==> config.mk <==
export PLATFORM = ihp-sg13g2
export DESIGN_NAME = frame_source
export DESIGN_NICKNAME = d
export VERILOG_FILES = /design/src/rtl/frame_source.sv
export SDC_FILE = /design/constraint.sdc
export NUM_CORES = 1
export LEC_CHECK = 0
export ABC_AREA = 1
export BUFFER_PORTS_ARGS = -buffer_cell sg13g2_buf_2
export CELL_PAD_IN_SITES_DETAIL_PLACEMENT = 1
export CELL_PAD_IN_SITES_GLOBAL_PLACEMENT = 2
export CORE_ASPECT_RATIO = 0.9
export CORE_MARGIN = 30
export CORE_UTILIZATION = 40
export DETAILED_ROUTE_END_ITERATION = 10
export PLACE_DENSITY = 0.79
export SLEW_MARGIN = 20
export SYNTH_ARGS = -nofsm -noshare
export SYNTH_HDL_FRONTEND = slang
export SYNTH_SLANG_ARGS = --single-unit
==> constraint.sdc <==
create_clock -name CLK -period 2.3 [get_ports CLK]
set_input_delay 0.46 -clock CLK [delete_from_list [all_inputs] [get_ports CLK]]
set_output_delay 0.46 -clock CLK [all_outputs]
set_load 0.05 [all_outputs]
==> src/rtl/frame_source.sv <==
// frame_source: serial frame generator feeding a bit-to-code converter.
// Each frame is a fixed preamble, a PRBS-15 payload and a zero-filled gap,
// one bit every BIT_DIV clocks. Frames repeat back-to-back while en is high.
// Ports:
//   CLK         system clock, rising edge
//   Rst         asynchronous active-high reset
//   en          frame enable, sampled each cycle
//   Bit         registered serial bit, held between strobes
//   bit_stb     one-cycle pulse when Bit takes a new value
//   frame_start one-cycle pulse with the strobe of preamble bit 0
//   busy        high whenever the generator is not idle
//   frame_cnt   count of frames started, wraps at 16 bits
module frame_source #(
    parameter int unsigned BIT_DIV   = 8,
    parameter int unsigned PRE_LEN   = 32,
    parameter logic [31:0] PRE_WORD  = 32'h1ACFFC1D,
    parameter int unsigned PAY_LEN   = 256,
    parameter int unsigned GAP_LEN   = 16,
    parameter logic [14:0] LFSR_SEED = 15'h7FFF
) (
    input  logic        CLK,
    input  logic        Rst,
    input  logic        en,
    output logic        Bit,
    output logic        bit_stb,
    output logic        frame_start,
    output logic        busy,
    output logic [15:0] frame_cnt
);

    typedef enum logic [1:0] {IDLE, PRE, PAY, GAP} state_t;

    localparam int unsigned MAX_A   = (PRE_LEN > PAY_LEN) ? PRE_LEN : PAY_LEN;
    localparam int unsigned MAX_LEN = (MAX_A > GAP_LEN) ? MAX_A : GAP_LEN;
    localparam int unsigned CNT_W   = $clog2(MAX_LEN);
    localparam int unsigned DIV_W   = $clog2(BIT_DIV);

    localparam logic [DIV_W-1:0]   DIV_LAST = DIV_W'(BIT_DIV - 1);
    localparam logic [CNT_W-1:0]   PRE_LAST = CNT_W'(PRE_LEN - 1);
    localparam logic [CNT_W-1:0]   PAY_LAST = CNT_W'(PAY_LEN - 1);
    localparam logic [CNT_W-1:0]   GAP_LAST = CNT_W'(GAP_LEN - 1);
    localparam logic [PRE_LEN-1:0] PRE_BITS = PRE_WORD[PRE_LEN-1:0];

    state_t             r_state;
    logic [DIV_W-1:0]   r_div;
    logic [CNT_W-1:0]   r_idx;
    logic [14:0]        r_lfsr;
    logic [PRE_LEN-1:0] r_pre_sr;
    logic               r_bit;
    logic               r_stb;
    logic               r_fs;
    logic               r_busy;
    logic [15:0]        r_cnt;

    logic w_bit_end;
    logic w_fb;

    assign w_bit_end = (r_div == DIV_LAST);
    assign w_fb      = r_lfsr[14] ^ r_lfsr[13];

    always_ff @(posedge CLK or posedge Rst) begin
        if (Rst) begin
            r_state  <= IDLE;
            r_div    <= '0;
            r_idx    <= '0;
            r_lfsr   <= LFSR_SEED;
            r_pre_sr <= '0;
            r_bit    <= 1'b0;
            r_stb    <= 1'b0;
            r_fs     <= 1'b0;
            r_busy   <= 1'b0;
            r_cnt    <= '0;
        end else begin
            r_stb <= 1'b0;
            r_fs  <= 1'b0;
            case (r_state)
                IDLE: begin
                    r_div <= '0;
                    r_bit <= 1'b0;
                    if (en) begin
                        r_state  <= PRE;
                        r_idx    <= '0;
                        r_bit    <= PRE_BITS[PRE_LEN-1];
                        r_pre_sr <= PRE_BITS << 1;
                        r_stb    <= 1'b1;
                        r_fs     <= 1'b1;
                        r_busy   <= 1'b1;
                        r_cnt    <= r_cnt + 16'd1;
                    end
                end
                default: begin
                    if (!w_bit_end) begin
                        r_div <= r_div + 1'b1;
                    end else begin
                        // Bit period ends here: the next bit goes out on this edge.
                        r_div <= '0;
                        r_stb <= 1'b1;
                        case (r_state)
                            PRE: begin
                                if (r_idx == PRE_LAST) begin
                                    r_state <= PAY;
                                    r_idx   <= '0;
                                    r_bit   <= r_lfsr[14];
                                    r_lfsr  <= {r_lfsr[13:0], w_fb};
                                end else begin
                                    r_idx    <= r_idx + 1'b1;
                                    r_bit    <= r_pre_sr[PRE_LEN-1];
                                    r_pre_sr <= r_pre_sr << 1;
                                end
                            end
                            PAY: begin
                                if (r_idx == PAY_LAST) begin
                                    r_state <= GAP;
                                    r_idx   <= '0;
                                    r_bit   <= 1'b0;
                                end else begin
                                    r_idx  <= r_idx + 1'b1;
                                    r_bit  <= r_lfsr[14];
                                    r_lfsr <= {r_lfsr[13:0], w_fb};
                                end
                            end
                            GAP: begin
                                if (r_idx != GAP_LAST) begin
                                    r_idx <= r_idx + 1'b1;
                                    r_bit <= 1'b0;
                                end else if (en) begin
                                    // Back-to-back frame, no idle cycle in between.
                                    r_state  <= PRE;
                                    r_idx    <= '0;
                                    r_bit    <= PRE_BITS[PRE_LEN-1];
                                    r_pre_sr <= PRE_BITS << 1;
                                    r_fs     <= 1'b1;
                                    r_cnt    <= r_cnt + 16'd1;
                                end else begin
                                    r_state <= IDLE;
                                    r_idx   <= '0;
                                    r_bit   <= 1'b0;
                                    r_busy  <= 1'b0;
                                    r_stb   <= 1'b0;
                                end
                            end
                            default: begin
                                r_state <= IDLE;
                                r_busy  <= 1'b0;
                                r_stb   <= 1'b0;
                            end
                        endcase
                    end
                end
            endcase
        end
    end

    assign Bit         = r_bit;
    assign bit_stb     = r_stb;
    assign frame_start = r_fs;
    assign busy        = r_busy;
    assign frame_cnt   = r_cnt;

endmodule

==> ihp-sg13g2_excerpts/config.mk <==
# From ihp-sg13g2/config.mk (excerpt)
# A value set with ?= is a default, which the design's own settings replace.
export DONT_USE_CELLS += \
sg13g2_lgcp_1 \
sg13g2_sighold \
sg13g2_slgcp_1 \
sg13g2_dfrbp_2
export IO_PLACER_V ?= Metal2
export IO_PLACER_H ?= Metal3
export CORE_MARGIN ?= 17.5
export PLACE_DENSITY ?= 0.65
export MIN_ROUTING_LAYER    ?= Metal2
export MAX_ROUTING_LAYER    ?= Metal5
==> ihp-sg13g2_excerpts/tech.lef <==
# From ihp-sg13g2/lef/sg13g2_tech.lef (excerpt)
LAYER Metal1
  TYPE ROUTING ;
  DIRECTION HORIZONTAL ;
  PITCH 0.42 ;
  WIDTH 0.16 ;
END Metal1
LAYER Metal2
  TYPE ROUTING ;
  DIRECTION VERTICAL ;
  PITCH 0.48 ;
  WIDTH 0.20 ;
END Metal2
LAYER Metal3
  TYPE ROUTING ;
  DIRECTION HORIZONTAL ;
  PITCH 0.42 ;
  WIDTH 0.20 ;
END Metal3
LAYER Metal4
  TYPE ROUTING ;
  DIRECTION VERTICAL ;
  PITCH 0.48 ;
  WIDTH 0.20 ;
END Metal4
LAYER Metal5
  TYPE ROUTING ;
  DIRECTION HORIZONTAL ;
  PITCH 0.42 ;
  WIDTH 0.20 ;
END Metal5
# From ihp-sg13g2/lef/sg13g2_stdcell.lef (excerpt)
SITE CoreSite
  CLASS CORE ;
  SIZE 0.48 BY 3.78 ;
END CoreSite
==> ihp-sg13g2_excerpts/setRC.tcl <==
# From ihp-sg13g2/setRC.tcl (excerpt)
# Resistance in kohm and capacitance in pF, per um of wire. Final timing uses extracted values instead.
set_layer_rc -layer Metal2 -resistance 2.53519E-03 -capacitance 1.69121E-04
set_layer_rc -layer Metal3 -resistance 1.54329E-03 -capacitance 1.82832E-04
set_layer_rc -layer Metal4 -resistance 6.31424E-04 -capacitance 1.66454E-04
set_layer_rc -layer Metal5 -resistance 6.84051E-04 -capacitance 8.57431E-05
set_wire_rc -signal -resistance 2.07259E-03 -capacitance 1.73072E-04
set_wire_rc -clock -resistance 2.48603E-03 -capacitance 1.44812E-04
==> ihp-sg13g2_excerpts/cells.lib <==
/* Parts of the Liberty data used for synthesis and timing (excerpt, values as in the source).
   Cells: for some kinds of gate, the type with the most instances after synthesis (run 1). It also
   covers part of the worst setup path after synthesis (run 1). Some of that path's arcs have their
   delay table, in full. Further tables are examples, with their first few index points only.
   Everything else is left out. */
/* ihp-sg13g2/lib/sg13g2_stdcell_typ_1p20V_25C.lib */
library (sg13g2_stdcell_typ_1p20V_25C) {
  delay_model : table_lookup;
  capacitive_load_unit (1,pf);
  leakage_power_unit : "1pW";
  time_unit : "1ns";
  voltage_unit : "1V";
  nom_temperature : 25;
  nom_voltage : 1.2;
  operating_conditions (sg13g2_stdcell_typ_1p20V_25C) {
    process : 1;
    temperature : 25;
    voltage : 1.2;
  }
  power_lut_template (POWER_7x7ds1) {
    variable_1 : input_transition_time;
    variable_2 : total_output_net_capacitance;
  }
  lu_table_template (TIMING_DELAY_7x7ds1) {
    variable_1 : input_net_transition;
    variable_2 : total_output_net_capacitance;
  }
  power_lut_template (passive_POWER_7x1ds1) {
    variable_1 : input_transition_time;
  }
  cell (sg13g2_dfrbpq_1) {
    area : 48.9888;
    cell_leakage_power : 510.516;
    pin (Q) {
      direction : "output";
      function : "IQ";
      max_capacitance : 0.3;
    }
    pin (CLK) {
      direction : "input";
      capacitance : 0.00276968;
      internal_power () {
        rise_power (passive_POWER_7x1ds1) {
          index_1 ("0.0186, 0.0966");
          values ( \
            "0.0110468, 0.0106605" \
          );
        }
      }
    }
    pin (D) {
      direction : "input";
      capacitance : 0.00141962;
    }
    pin (RESET_B) {
      direction : "input";
      capacitance : 0.00508666;
    }
    ff (IQ,IQN) {
      clear : "RESET_B'";
      clocked_on : "CLK";
      next_state : "D";
    }
  }
  cell (sg13g2_inv_1) {
    area : 5.4432;
    pin (Y) {
      direction : "output";
      function : "!(A)";
      max_capacitance : 0.3;
      timing () {
        related_pin : "A";
        timing_sense : negative_unate;
        timing_type : combinational;
        cell_fall (TIMING_DELAY_7x7ds1) {
          index_1 ("0.0186, 0.0966, 0.174, 0.3294, 0.6408, 1.263, 2.5074");
          index_2 ("0.001, 0.0234, 0.039, 0.0648, 0.108, 0.18, 0.3");
          values ( \
            "0.0198838, 0.0721482, 0.106608, 0.163526, 0.258838, 0.417664, 0.68239", \
            "0.0396842, 0.11785, 0.155482, 0.21366, 0.309006, 0.467732, 0.732414", \
            "0.0504068, 0.151895, 0.196172, 0.259858, 0.357974, 0.517016, 0.781368", \
            "0.0639681, 0.20284, 0.259958, 0.33725, 0.447722, 0.613551, 0.87889", \
            "0.0825663, 0.278092, 0.355484, 0.457674, 0.59548, 0.788178, 1.07181", \
            "0.10692, 0.382434, 0.493138, 0.633677, 0.820791, 1.06594, 1.40599", \
            "0.138582, 0.518518, 0.678865, 0.883179, 1.1421, 1.4823, 1.92415" \
          );
        }
      }
    }
    pin (A) {
      direction : "input";
      capacitance : 0.00286745;
    }
  }
  cell (sg13g2_nand2_1) {
    area : 7.2576;
    cell_leakage_power : 81.2456;
    pin (Y) {
      direction : "output";
      function : "!(A*B)";
      max_capacitance : 0.3;
      timing () {
        related_pin : "B";
        timing_sense : negative_unate;
        timing_type : combinational;
        cell_rise (TIMING_DELAY_7x7ds1) {
          index_1 ("0.0186, 0.0966, 0.174, 0.3294, 0.6408, 1.263, 2.5074");
          index_2 ("0.001, 0.0234, 0.039, 0.0648, 0.108, 0.18, 0.3");
          values ( \
            "0.0264791, 0.090237, 0.133536, 0.204924, 0.324401, 0.523744, 0.855106", \
            "0.0522366, 0.133473, 0.178013, 0.249646, 0.36911, 0.568743, 0.899858", \
            "0.0659379, 0.1681, 0.217453, 0.29175, 0.411651, 0.610547, 0.942475", \
            "0.0840519, 0.222351, 0.284003, 0.369849, 0.497313, 0.699015, 1.03054", \
            "0.106256, 0.301444, 0.384298, 0.495999, 0.649235, 0.869541, 1.20945", \
            "0.131124, 0.403961, 0.522651, 0.673976, 0.877915, 1.15026, 1.53505", \
            "0.154918, 0.530652, 0.699457, 0.919187, 1.20134, 1.57142, 2.06205" \
          );
        }
      }
      internal_power () {
        related_pin : "B";
        rise_power (POWER_7x7ds1) {
          index_1 ("0.0186, 0.0966");
          index_2 ("0.001, 0.0234, 0.039");
          values ( \
            "0.00191815, 0.00206323, 0.00203896", \
            "0.00176814, 0.00192937, 0.00193448" \
          );
        }
      }
    }
    pin (A) {
      direction : "input";
      capacitance : 0.00288593;
    }
    pin (B) {
      direction : "input";
      capacitance : 0.00297812;
    }
  }
  cell (sg13g2_o21ai_1) {
    area : 9.072;
    cell_leakage_power : 126.64;
    pin (Y) {
      direction : "output";
      function : "!((A1+A2)*B1)";
      max_capacitance : 0.3;
    }
    pin (A1) {
      direction : "input";
      capacitance : 0.00337155;
    }
    pin (A2) {
      direction : "input";
      capacitance : 0.0033406;
    }
    pin (B1) {
      direction : "input";
      capacitance : 0.00320963;
    }
  }
}
Cells and area after synthesis (run 1), for the excerpt's cell types
{ "synth_cells_by_type": {"columns": ["lib_cell", "n", "area_um2"], "rows": [
  ["nand2_1", 101, 733.0],
  ["dfrbpq_1", 80, 3919.1],
  ["o21ai_1", 50, 453.6],
  ["inv_1", 41, 223.2],
  ["types not in the excerpt (21)", 193, 1865.1],
  ["total", 465, 7194.0]
]} }

Slew, load and delay along the worst setup path after synthesis (run 1)
Ideal clock, no wire load.
{ "synth_path_start": {"path_type": "input to register", "input_arrival_ns": 0.4600} }
{ "synth_arcs": {"columns": ["lib_cell", "arc", "edge_in_out", "in_slew_ns", "fanout", "load_cap_pF", "cell_delay_ns", "t_out_ns"], "rows": [
  ["buf_2", "A->X", "rise->rise", 0.0000, 9, 0.0291, 0.0900, 0.5500],
  ["inv_1", "A->Y", "rise->fall", 0.0692, 9, 0.0247, 0.1048, 0.6548],
  ["nor2_1", "A->Y", "fall->rise", 0.0876, 2, 0.0059, 0.0932, 0.7480],
  ["inv_1", "A->Y", "rise->fall", 0.0756, 3, 0.0086, 0.0584, 0.8064],
  ["nand2_1", "B->Y", "fall->rise", 0.0428, 5, 0.0143, 0.0756, 0.8820],
  ["buf_2", "A->X", "rise->rise", 0.0744, 10, 0.0310, 0.1293, 1.0113],
  ["nand3_1", "A->Y", "rise->fall", 0.0744, 1, 0.0051, 0.0884, 1.0997],
  ["xnor2_1", "B->Y", "fall->fall", 0.0942, 1, 0.0014, 0.1048, 1.2044]
]} }
{ "synth_path_end": {"t_arrival_ns": 1.2044, "t_required_ns": 2.1708, "path_slack_ns": 0.9664} }

==> results.txt, run 1 <==
----------------------------------------------------
[Logic synthesis]
  Area fraction in compound gates after synthesis ... 0.115
  Cell types with the largest area share after synthesis ... sg13g2_dfrbpq_1 (54%), sg13g2_nand2_1 (10%), sg13g2_nand3_1 (6.4%)
  Share of the synthesized area in the top cell type ... 0.545
  Xor/xnor share of the synthesized area ... 0.0282
  Main combinational cell family by area after synthesis ... simple AND/OR/NAND/NOR gates
  Post-synthesis cell count ... approximately 470
  Count of state elements after synthesis ... 80
  Net Count, Synth ... 468
  Cell area after technology mapping ... just over 0.007 sq mm
  Area leader, netlist ... sg13g2_dfrbpq_1
  Number of distinct library cell variants in the gate-level netlist after synthesis ... 25
  Share of synthesized area spent on multiplexers ... 0
  Most frequently used flop master after synthesis ... sg13g2_dfrbpq_1
  Portion of the post-synthesis area used by sequential elements ... 0.545
  Post-synthesis share of cell area spent on and, or, nand and nor gates ... 0.249
  Mean instance size in the synthesized netlist ... roughly 15 sq um
  Yosys warning total ... 1

[Layout]
  Layout Area Growth over Synthesis ... 14.8%
  FILL cells ... ~1,200
  Register cell area after layout ... 0.00392 sq mm
  Multi-input logic area ... approximately 0.0028 sq mm
  Share of layout cells above drive strength 1 ... 0.112
  Ant diodes ... 0
  Number of cells in the finished layout apart from fillers ... 529
  Most frequent standard cell in the layout excluding fill and tap cells ... sg13g2_nand2_1
  Commonest non-fill, non-tap cells in the layout ... sg13g2_nand2_1 (101), sg13g2_dfrbpq_1 (80), sg13g2_nand3_1 (51), sg13g2_o21ai_1 (50), sg13g2_buf_1 (46)
  Nets ... 534
  Final core utilization ... 0.469

[Route]
  Total length of routed Metal3 wires ... 5520 um
  Wire length after detailed routing ... 12,800 um
  Routed vias/inst ... between 6 and 7
  First DRT Iteration DRCs ... 107
  Post-route ant nets ... 0
  WL Metal2 ... 7220 um
  Wire length per cell after detailed routing ... 24.2 um
  Vias ... around 3,200
  Total Metal4 wirelength after detailed routing ... roughly 44 um
  Detailed-router iteration count before antenna repair ... 4
  Drc violations ... 0

[STA]
  Part of the cycle the worst path needs ... 0.708
  Final period demand of the worst path ... 1.63 ns
  Worst slew pin tran ... 0.269 ns
  Peak Freq ... 614 MHz
  Total negative setup slack ... 0 ns
  Final hold viol count ... 0
  Tightest slew margin relative to the limit ... 0.893
  Unrepaired setup endpoints after global routing ... no
  Number of setup violations in the final report ... 0
  Worst clock skew on the final layout ... 0.00513 ns
  Max-fanout violation count ... 1
  Count of pins over their slew limit ... 0
  Tightest hold margin ... 0.272 ns

[Die]
  Tap cell count ... 0
  Count of pins on the block boundary ... 23
  Horizontal die dimension ... a little over 200 um
  Vertical die dimension ... 187 um
  Initial cell density of the core ... 0.409
  Number of cell rows ... 33
  Core Region ... between 0.015 and 0.02 sq mm
  Die Area ... 0.0377 sq mm

[Place]
  Post-placement cell count ... 512
  Final GP Congestion ... 0.481
  # port buffers ... 22
  Placed wire-length estimate after detailed placement ... 9660 um

[Power and ir drop]
  Switching share of power ... 0.145
  Clock group share of total power ... 0.440
  Cell-internal power ... 0.00286 W
  Combinational fraction of design power ... 0.019
  Sequential power share ... 0.542
  PwrDens ... 406 mW/mm^2
  Worst voltage drop across the vdd grid ... 0.00878 V
  LEAKAGE ... 583 nW
  Net switching power of the design ... 0.000487 W

[Status]
  Violated checks ... max-fanout violations
  Outcome ... complete, but fails checks

[Setup path]
  Setup crit end kind ... flip-flop
  Arrival time of data at the critical path endpoint ... 1.80 ns
  Largest fanout on the critical path ... 8
  Data required time of the critical path ... 2.47 ns
  Start-to-end type of the worst setup path ... reg2reg
  Slack of the worst reg-to-reg path ... around 0.67 ns
  Worst R2R Path Depth ... 12
  End of the worst register-to-register path ... r_pre_sr[27]$_DFFE_PP0P_
  Startpoint types ... flip-flop
  R2r startpoint ... r_idx[0]$_DFFE_PP0P_

[Global route]
  GRT Metal2 Usage ... 0.117
  Total grt overflow ... 0
  Most used routing layer in global routing ... Metal2
  Vias in the first global route ... 3,427
  Overall routing resource usage ... 0.0474
  Metal3 track demand over resource ... 0.0759
  Number of antenna violations at the first check in global routing ... 0
  Metal4 usage ... 0
  Global-route wire length before repair ... 21,100 um
  Maximum number of pins on one net before global-route repair ... 17

[CTS]
  Maximum level of the CTS H-tree ... 4
  Hold_buf cts ... 0
  Clock latency of the later-clocked register in the worst-skew pair ... 0.29 ns
  CTS-repair resized insts ... 0
  Clock Pin Slew Worst Setup and Hold Paths ... 0.03 ns
  Number of clock buffers inserted by TritonCTS ... 17
  Clock tree from TritonCTS ... done
  Root Driver ... sg13g2_buf_8
  Setup Buffers After CTS ... 0
  Maximum buffer depth of the clock tree ... 2
  Clk sinks ... 80

[Worst hold path]
  Class of the worst hold path ... reg2reg
  Hold path startpoint ... r_div[0]$_DFF_PP0_
  Worst hold path depth ... 1
  Hold endpoint ... r_div[0]$_DFF_PP0_

[Flow run]
  Max_cap viols ... 0

----------------------------------------------------
cells by family (layout without fill, tap and decap cells):
logic type / after synthesis / count (layout)
AO/OA/AOI/OAI: 90 / 90
AND/OR/NAND/NOR: 217 / 217
flip-flops: 80 / 80
XOR/XNOR: 14 / 14
buffers and inverters: 64 / 128
area by class of cell:
type / instances / area share
clock buffers: 17 / 0.0907
flip-flops and latches: 80 / 0.474
multi-input cells: 321 / 0.342
inverters: 43 / 0.0288
repair buffers: 68 / 0.0646
power by group through the flow:
| stage | Sequential [W] | Clock [W] | Combinational, W |
|---|---|---|---|
| 6_report | 0.00181 | 0.00147 | 0.0000625 |
| 5_1_grt | 0.00181 | 0.00155 | 0.0000698 |
| 4_1_cts | 0.00181 | 0.00150 | 0.0000646 |
| 3_5_place_dp | 0.00183 | 0 | 0.0000639 |
| 3_3_place_gp | 0.00183 | 0 | 0.0000627 |
| 2_1_floorplan | 0.00184 | 0 | 0.0000289 |
worst max-delay path: stages (launching register included):
cell	delay [ns]
sg13g2_dfrbpq_1	0.21
sg13g2_nand2_2	0.08
sg13g2_nor3_2	0.14
sg13g2_nand2_2	0.12
sg13g2_inv_2	0.06
sg13g2_nand2_1	0.07
sg13g2_nand2_1	0.09
sg13g2_nand2_2	0.07
sg13g2_nand2_2	0.10
sg13g2_buf_1	0.21
sg13g2_buf_1	0.21
sg13g2_nand2_1	0.11
sg13g2_nand2_1	0.06
Yosys cell counts (2+ instances only):
| cell type | number |
|---|---|
| sg13g2_and3_1 | 2 |
| sg13g2_nor2b_1 | 4 |
| sg13g2_nor2_2 | 2 |
| sg13g2_buf_1 | 13 |
| sg13g2_nand4_1 | 3 |
| sg13g2_xnor2_1 | 10 |
| sg13g2_nor2_1 | 27 |
| sg13g2_xor2_1 | 4 |
| sg13g2_a21oi_1 | 36 |
| sg13g2_inv_1 | 41 |
| sg13g2_inv_2 | 2 |
| sg13g2_a22oi_1 | 3 |
| sg13g2_o21ai_1 | 50 |
| sg13g2_nand2_1 | 101 |
| sg13g2_dfrbpq_1 | 80 |
| sg13g2_buf_8 | 3 |
| sg13g2_nor3_1 | 9 |
| sg13g2_nand3_1 | 51 |
| sg13g2_nand2_2 | 15 |
| sg13g2_buf_2 | 4 |
metrics by stage:
stage	total power, W	cell area (sq um)	setup slack (ns)
final	0.00335	8260	0.671
after global routing	0.00344	8260	0.513
after CTS	0.00338	8260	0.695
after detailed placement	0.00189	7510	0.706
after global placement	0.00189	7510	0.747
after floorplan	0.00187	7190	0.244
registers in the layout, summed over array words and instances, names as in the netlist:
name and flops:
busy 1, frame_start 1, frame_cnt 16, bit_stb 1, r_idx 8, r_lfsr 15, r_div 3, Bit 1
r_pre_sr 32, r_state 2
worst max-delay path by stage:
stage / from / end / slack, ns / depth (start not counted)
2_1_floorplan: Rst / Bit$_DFFE_PP0P_ / 0.24 / 1
3_3_place_gp: r_idx[0]$_DFFE_PP0P_ / r_lfsr[6]$_DFFE_PP1P_ / 0.75 / 10
3_5_place_dp: en / frame_cnt[2]$_DFFE_PP0P_ / 0.71 / 8
4_1_cts: r_idx[0]$_DFFE_PP0P_ / r_lfsr[5]$_DFFE_PP1P_ / 0.70 / 10
5_1_grt: r_idx[0]$_DFFE_PP0P_ / r_lfsr[11]$_DFFE_PP1P_ / 0.51 / 10
6_report: r_idx[0]$_DFFE_PP0P_ / r_pre_sr[27]$_DFFE_PP0P_ / 0.67 / 12
routing by layer:
metal,part of all wire,vias to the layer above
Metal2,0.56,1445
Metal1,-,1723
Metal5,0,-
Metal3,0.43,13
Metal4,0.0034,0
Power figures use the tool's default switching activity.
==> run 2: changes to the inputs <==
==> constraint.sdc (replaced) <==
create_clock -name CLK -period 1.66 [get_ports CLK]
set_input_delay 0.332 -clock CLK [delete_from_list [all_inputs] [get_ports CLK]]
set_output_delay 0.332 -clock CLK [all_outputs]
set_load 0.05 [all_outputs]
==> results.txt, run 2 (synthesized netlist as in run 1, its figures left out) <==
----------------------------------------------------
[CTS]
  Clock Pin Slew Worst Setup and Hold Paths ... 0.03 ns (about the same)
  Number of clock buffers inserted by TritonCTS ... 17 (unchanged)
  Clk sinks ... 80 (unchanged)
  Root Driver ... sg13g2_buf_8
  Hold_buf cts ... 0 (unchanged)
  Maximum level of the CTS H-tree ... 4 (unchanged)
  Maximum buffer depth of the clock tree ... 2 (unchanged)
  Setup Buffers After CTS ... 0 (unchanged)
  Clock latency of the later-clocked register in the worst-skew pair ... 0.29 ns (about the same)
  Clock tree from TritonCTS ... done
  CTS-repair resized insts ... 0 (unchanged)

[STA]
  Tightest slew margin relative to the limit ... 0.899 (+0.00673)
  Final period demand of the worst path ... 1.49 ns (-0.143 ns)
  Total negative setup slack ... 0 ns (unchanged)
  Count of pins over their slew limit ... 0 (unchanged)
  Number of setup violations in the final report ... 0 (unchanged)
  Worst slew pin tran ... 0.252 ns (-0.0169 ns)
  Unrepaired setup endpoints after global routing ... no
  Part of the cycle the worst path needs ... 0.895 (+0.187)
  Worst clock skew on the final layout ... 0.00442 ns (-0.000711 ns)
  Final hold viol count ... 0 (unchanged)
  Max-fanout violation count ... 1 (unchanged)
  Tightest hold margin ... 0.270 ns (-0.00146 ns)
  Peak Freq ... 673 MHz (+9.6%)
  Setup slack after layout ... 0.174 ns (-0.497 ns)

[Setup path]
  R2r startpoint ... r_idx[0]$_DFFE_PP0P_
  Cell with the biggest individual delay on the critical path ... sg13g2_dfrbpq_1
  Max stage delay on crit path ... 0.21 ns (about the same)
  Worst R2R Path Depth ... 10 (-2)
  Slack of the worst reg-to-reg path ... 0.17 ns (-0.50 ns)
  Crit path depth ... 10 (-2)
  Arrival time of data at the critical path endpoint ... 1.66 ns (-0.14 ns)
  Start-to-end type of the worst setup path ... reg2reg
  End of the worst register-to-register path ... r_lfsr[6]$_DFFE_PP1P_
  Largest fanout on the critical path ... 8 (unchanged)
  Sequence of cells on the critical path ... nand2_2, nor3_2, nand2_2, inv_2, nand3_1, o21ai_1, buf_2, buf_1, nand3_1, nand2_1
  Startpoint types ... flip-flop
  Gate family responsible for the most delay along the worst path ... simple AND/OR/NAND/NOR gates
  Setup crit end kind ... flip-flop
  Data required time of the critical path ... 1.83 ns (-0.64 ns)
  Worst path buffer plus inverter count ... 3 (unchanged)

[Layout]
  Layout Area Growth over Synthesis ... 16.5%
  Most frequent standard cell in the layout excluding fill and tap cells ... sg13g2_nand2_1
  Register ranked first by flip-flop count ... r_pre_sr
  Commonest non-fill, non-tap cells in the layout ... sg13g2_nand2_1 (101), sg13g2_dfrbpq_1 (80), sg13g2_nand3_1 (51), sg13g2_o21ai_1 (50), sg13g2_buf_1 (50)
  Nets ... 547 (+2.4%)
  FILL cells ... 1,195 (-1.8%)
  Ant diodes ... 0 (unchanged)
  Area of all placed cells without fillers ... 0.00838 sq mm (+1.5%)
  Share of layout cells above drive strength 1 ... 0.127 (+0.0158)
  Flip-flop count of the largest register after layout ... 32 (unchanged)

[Global route]
  Maximum number of pins on one net before global-route repair ... 17 (unchanged)
  Total grt overflow ... 0 (unchanged)
  Overall routing resource usage ... 0.0490 (+0.00160)
  Global-route wire length before repair ... 21,700 um (+2.7%)
  Number of antenna violations at the first check in global routing ... 0 (unchanged)
  Vias in the first global route ... 3,470 (+1.3%)

[Route]
  Wire length per cell after detailed routing ... 24.2 um (+0.14%)
  Detailed-router iteration count before antenna repair ... 4 (unchanged)
  Routed vias/inst ... 5.96 (-0.90%)
  Vias ... 3,230 (+1.5%)
  First DRT Iteration DRCs ... 91 (-15%)
  Post-route ant nets ... 0 (unchanged)
  Drc violations ... 0 (unchanged)
  Wire length after detailed routing ... 13,100 um (+2.6%)

[Place]
  Pre-CTS WS ... 0.164 ns (-0.542 ns)
  Placed wire-length estimate after detailed placement ... 9900 um (+2.5%)
  Final GP Congestion ... 0.481 (about the same)
  Cell area after placement ... 0.00764 sq mm (+1.6%)
  # port buffers ... 22 (unchanged)

[Power and ir drop]
  PwrDens ... 556 mW/mm^2 (+37%)
  LEAKAGE ... 579 nW (-0.54%)
  Worst voltage drop across the vdd grid ... 0.00545 V (-38%)

[Worst hold path]
  Class of the worst hold path ... reg2reg
  Hold endpoint ... r_div[0]$_DFF_PP0_
  Worst hold path depth ... 1 (unchanged)
  Hold path startpoint ... r_div[0]$_DFF_PP0_

[Status]
  Violated checks ... max-fanout violations
  Outcome ... complete, but fails checks

[Die]
  Die Area ... 0.0377 sq mm (unchanged)
  Initial cell density of the core ... 0.409 (unchanged)
  Count of pins on the block boundary ... 23 (unchanged)
  Core Region ... 0.0176 sq mm (unchanged)
  Vertical die dimension ... 187 um (unchanged)
  Horizontal die dimension ... 201 um (unchanged)
  Tap cell count ... 0 (unchanged)
  Number of cell rows ... 33 (unchanged)

[Flow run]
  Max_cap viols ... 0 (unchanged)

----------------------------------------------------
-- run 2: cell types whose count changed in the layout (fill, tap and decap cells not counted), sizes merged --
| cell | delta |
|---|---|
| buf | +13 |
-- run 2: worst max path at each step --
| stage | from | endpoint | slack, ns |
|---|---|---|---|
| 5_1_grt | r_idx[0]$_DFFE_PP0P_ | r_lfsr[6]$_DFFE_PP1P_ | 0.004 |
| 3_5_place_dp | r_idx[0]$_DFFE_PP0P_ | r_lfsr[8]$_DFFE_PP1P_ | 0.16 |
| 3_3_place_gp | en | frame_cnt[2]$_DFFE_PP0P_ | 0.22 |
| 4_1_cts | r_idx[0]$_DFFE_PP0P_ | r_lfsr[6]$_DFFE_PP1P_ | 0.15 |
| 2_1_floorplan | frame_cnt[0]$_DFFE_PP0P_ | frame_cnt[11]$_DFFE_PP0P_ | 0.36 |
| 6_report | r_idx[0]$_DFFE_PP0P_ | r_lfsr[6]$_DFFE_PP1P_ | 0.17 |
-- run 2: worst register-to-register path: stages, from the launching register on --
cell             delay, ns
sg13g2_dfrbpq_1       0.21
sg13g2_nand2_2        0.08
sg13g2_nor3_2         0.14
sg13g2_nand2_2        0.11
sg13g2_inv_2          0.05
sg13g2_nand3_1        0.09
sg13g2_o21ai_1        0.16
sg13g2_buf_2          0.16
sg13g2_buf_1          0.18
sg13g2_nand3_1        0.13
sg13g2_nand2_1        0.06
-- run 2: report_power, final --
part	switching [W]	internal [W]
clock	0.000617	0.00144
sequential	0.00000851	0.00251
combinational	0.0000667	0.0000245
total	0.000692	0.00397
-- run 2: per-layer routing --
metal	part of all wire	wire length [um]	vias up	global-route usage
Metal1	-	-	1748	-
Metal2	0.58	7660	1448	0.126
Metal3	0.40	5310	32	0.0735
Metal4	0.012	155	2	0.00160
Metal5	0.00038	5	-	0
-- run 2: final cells by class --
| type | count | area, sq um | share of cell area |
|---|---|---|---|
| sequential | 80 | 3920 | 0.467 |
| multi-input combinational | 321 | 2820 | 0.337 |
| timing repair buffer | 81 | 655 | 0.0781 |
| inverter | 43 | 240 | 0.0286 |
| clock buffer | 17 | 749 | 0.0894 |
-- run 2: metrics by stage --
stage,cells,util,power (W)
2_1_floorplan,465,-,0.00259
3_3_place_gp,524,0.433,0.00263
3_5_place_dp,525,0.434,0.00263
4_1_cts,542,0.476,0.00470
5_1_grt,542,0.476,0.00478
6_report,542,0.476,0.00466
==> run 3: changes to the inputs <==
==> constraint.sdc (replaced) <==
create_clock -name CLK -period 1.66 [get_ports CLK]
set_input_delay 0.166 -clock CLK [delete_from_list [all_inputs] [get_ports CLK]]
set_output_delay 0.166 -clock CLK [all_outputs]
set_load 0.05 [all_outputs]
==> results.txt, run 3 (synthesized netlist as in run 1, its figures left out) <==
----------------------------------------------------
[STA]
  Setup slack after layout ... 0.149 ns (-0.0250 ns)
  Worst clock skew on the final layout ... 0.00528 ns (+0.000859 ns)
  Part of the cycle the worst path needs ... 0.910 (+0.0151)
  Final hold viol count ... 0 (unchanged)
  Number of setup violations in the final report ... 0 (unchanged)
  Worst slew pin tran ... 0.251 ns (-0.00133 ns)
  Final period demand of the worst path ... 1.51 ns (+0.0250 ns)
  Total negative setup slack ... 0 ns (unchanged)
  Peak Freq ... 662 MHz (-1.7%)
  Max-fanout violation count ... 1 (unchanged)
  Tightest slew margin relative to the limit ... 0.900 (about the same)
  Count of pins over their slew limit ... 0 (unchanged)

[Setup path]
  Slack of the worst reg-to-reg path ... 0.15 ns (-0.03 ns)
  Largest fanout on the critical path ... 8 (unchanged)
  Data required time of the critical path ... 1.83 ns (about the same)
  R2r startpoint ... r_idx[0]$_DFFE_PP0P_
  CP startpoint ... r_idx[0]$_DFFE_PP0P_
  Gate family responsible for the most delay along the worst path ... simple AND/OR/NAND/NOR gates
  Start-to-end type of the worst setup path ... reg2reg
  Startpoint types ... flip-flop
  Cell with the biggest individual delay on the critical path ... sg13g2_dfrbpq_1
  Setup crit end kind ... flip-flop
  Sequence of cells on the critical path ... nand2_2, nor3_2, nand2_2, inv_2, nand2_1, nand2_1, nand2_2, buf_1, buf_1, nand3_1, nand2_1
  Worst path buffer plus inverter count ... 3 (unchanged)
  Max stage delay on crit path ... 0.21 ns (about the same)
  Arrival time of data at the critical path endpoint ... 1.68 ns (+0.02 ns)

[Route]
  Detailed-router iteration count before antenna repair ... 4 (unchanged)
  Routed vias/inst ... 6.02 (+0.96%)
  Wire length per cell after detailed routing ... 25.1 um (+3.6%)
  Drc violations ... 0 (unchanged)
  Wire length after detailed routing ... 13,600 um (+3.9%)
  Post-route ant nets ... 0 (unchanged)
  First DRT Iteration DRCs ... 137 (+51%)
  Vias ... 3,273 (+1.3%)

[Power and ir drop]
  LEAKAGE ... 573 nW (-1.0%)
  PwrDens ... 555 mW/mm^2 (-0.24%)
  Sequential power share ... 0.539 (about the same)
  Clock group share of total power ... 0.441 (about the same)
  Worst voltage drop across the vdd grid ... 0.00642 V (+18%)
  Combinational fraction of design power ... 0.019 (about the same)
  Total power of the final layout ... 0.00466 W (about the same)
  Cell-internal power ... 0.00397 W (about the same)
  Net switching power of the design ... 0.000693 W (about the same)
  Switching share of power ... 0.149 (+0.000170)

[CTS]
  Root Driver ... sg13g2_buf_8
  Maximum buffer depth of the clock tree ... 2 (unchanged)
  Clock Pin Slew Worst Setup and Hold Paths ... 0.03 ns (about the same)
  Clock latency of the later-clocked register in the worst-skew pair ... 0.29 ns (about the same)
  Clock tree from TritonCTS ... done
  Maximum level of the CTS H-tree ... 4 (unchanged)
  Hold_buf cts ... 0 (unchanged)
  Clk sinks ... 80 (unchanged)
  Number of clock buffers inserted by TritonCTS ... 17 (unchanged)

[Global route]
  Global-route wire length before repair ... 22,600 um (+4.3%)
  Number of antenna violations at the first check in global routing ... 0 (unchanged)
  Vias in the first global route ... 3,494 (+0.69%)
  Overall routing resource usage ... 0.0511 (+0.00216)
  Maximum number of pins on one net before global-route repair ... 17 (unchanged)
  Total grt overflow ... 0 (unchanged)

[Layout]
  Flip-flop count of the largest register after layout ... 32 (unchanged)
  Ant diodes ... 0 (unchanged)
  Most frequent standard cell in the layout excluding fill and tap cells ... sg13g2_nand2_1
  Commonest non-fill, non-tap cells in the layout ... sg13g2_nand2_1 (101), sg13g2_dfrbpq_1 (80), sg13g2_nand3_1 (51), sg13g2_buf_1 (51), sg13g2_o21ai_1 (50)
  Area of all placed cells without fillers ... 0.00840 sq mm (+0.19%)
  Nets ... 549 (+0.37%)
  Layout Area Growth over Synthesis ... 16.8%
  Share of layout cells above drive strength 1 ... 0.129 (+0.00137)
  Register ranked first by flip-flop count ... r_pre_sr

[Die]
  Vertical die dimension ... 187 um (unchanged)
  Number of cell rows ... 33 (unchanged)
  Core Region ... 0.0176 sq mm (unchanged)
  Count of pins on the block boundary ... 23 (unchanged)
  Horizontal die dimension ... 201 um (unchanged)
  Die Area ... 0.0377 sq mm (unchanged)
  Initial cell density of the core ... 0.409 (unchanged)
  Tap cell count ... 0 (unchanged)

[Flow run]
  Max_cap viols ... 0 (unchanged)

[Worst hold path]
  Class of the worst hold path ... in2async

[Status]
  Violated checks ... max-fanout violations
  Outcome ... complete, but fails checks

[Place]
  Pre-CTS WS ... 0.123 ns (-0.0408 ns)
  # port buffers ... 22 (unchanged)
  Placed wire-length estimate after detailed placement ... 9850 um (-0.50%)
  Cell area after placement ... 0.00761 sq mm (-0.38%)
  Final GP Congestion ... 0.480 (-0.17%)

----------------------------------------------------
run 3: changes by cell type in the layout (fill, tap and decap cells not counted), sizes merged:
cell / before / now
buf: 98 / 100
run 3: worst paths after layout:
check | end | cells past startpoint
hold reg to reg | r_div[0]$_DFF_PP0_ | 1
hold / removal | r_lfsr[13]$_DFFE_PP1P_ | 2
setup / recovery | r_pre_sr[9]$_DFFE_PP0P_ | 11
setup reg to reg | r_pre_sr[9]$_DFFE_PP0P_ | 11
max in group asynchronous | r_lfsr[5]$_DFFE_PP1P_ | 4
min in group CLK | r_idx[1]$_DFFE_PP0P_ | 2
run 3: what timing repair did:
item                                    4_1_cts  5_1_grt
gates resized for setup                       0        1
endpoints found under the setup margin        0       12
setup buffers                                 0        5
run 3: power groups by stage:
| stage | sequential (W) | clock, W | combinational [W] |
|---|---|---|---|
| finish | 0.00251 | 0.00206 | 0.0000894 |
| global route | 0.00251 | 0.00217 | 0.0000994 |
| CTS | 0.00251 | 0.00210 | 0.0000920 |
| detailed placement | 0.00253 | 0 | 0.0000910 |
| global placement | 0.00253 | 0 | 0.0000887 |
| floorplan | 0.00255 | 0 | 0.0000401 |
run 3: final cells by class:
cell class / count / area [sq um]
multi-input combinational: 321 / 2820
fill: 1203 / 9200
sequential: 80 / 3920
clock buffer: 17 / 749
timing repair buffer: 83 / 671
inverter: 43 / 240
run 3: stage by stage:
stage,hold WS (ns),cells,utilization
2_1_floorplan,0.246,465,-
3_3_place_gp,0.257,522,0.432
3_5_place_dp,0.264,522,0.432
4_1_cts,0.120,539,0.475
5_1_grt,0.0959,544,0.477
6_report,0.125,544,0.477
run 3: metal layers:
| layer | vias to the layer above | track usage | wire length [um] |
|---|---|---|---|
| Metal4 | 0 | 0 | 88 |
| Metal3 | 22 | 0.0777 | 5670 |
| Metal2 | 1505 | 0.132 | 7880 |
| Metal5 | - | 0 | 0 |
| Metal1 | 1746 | - | - |
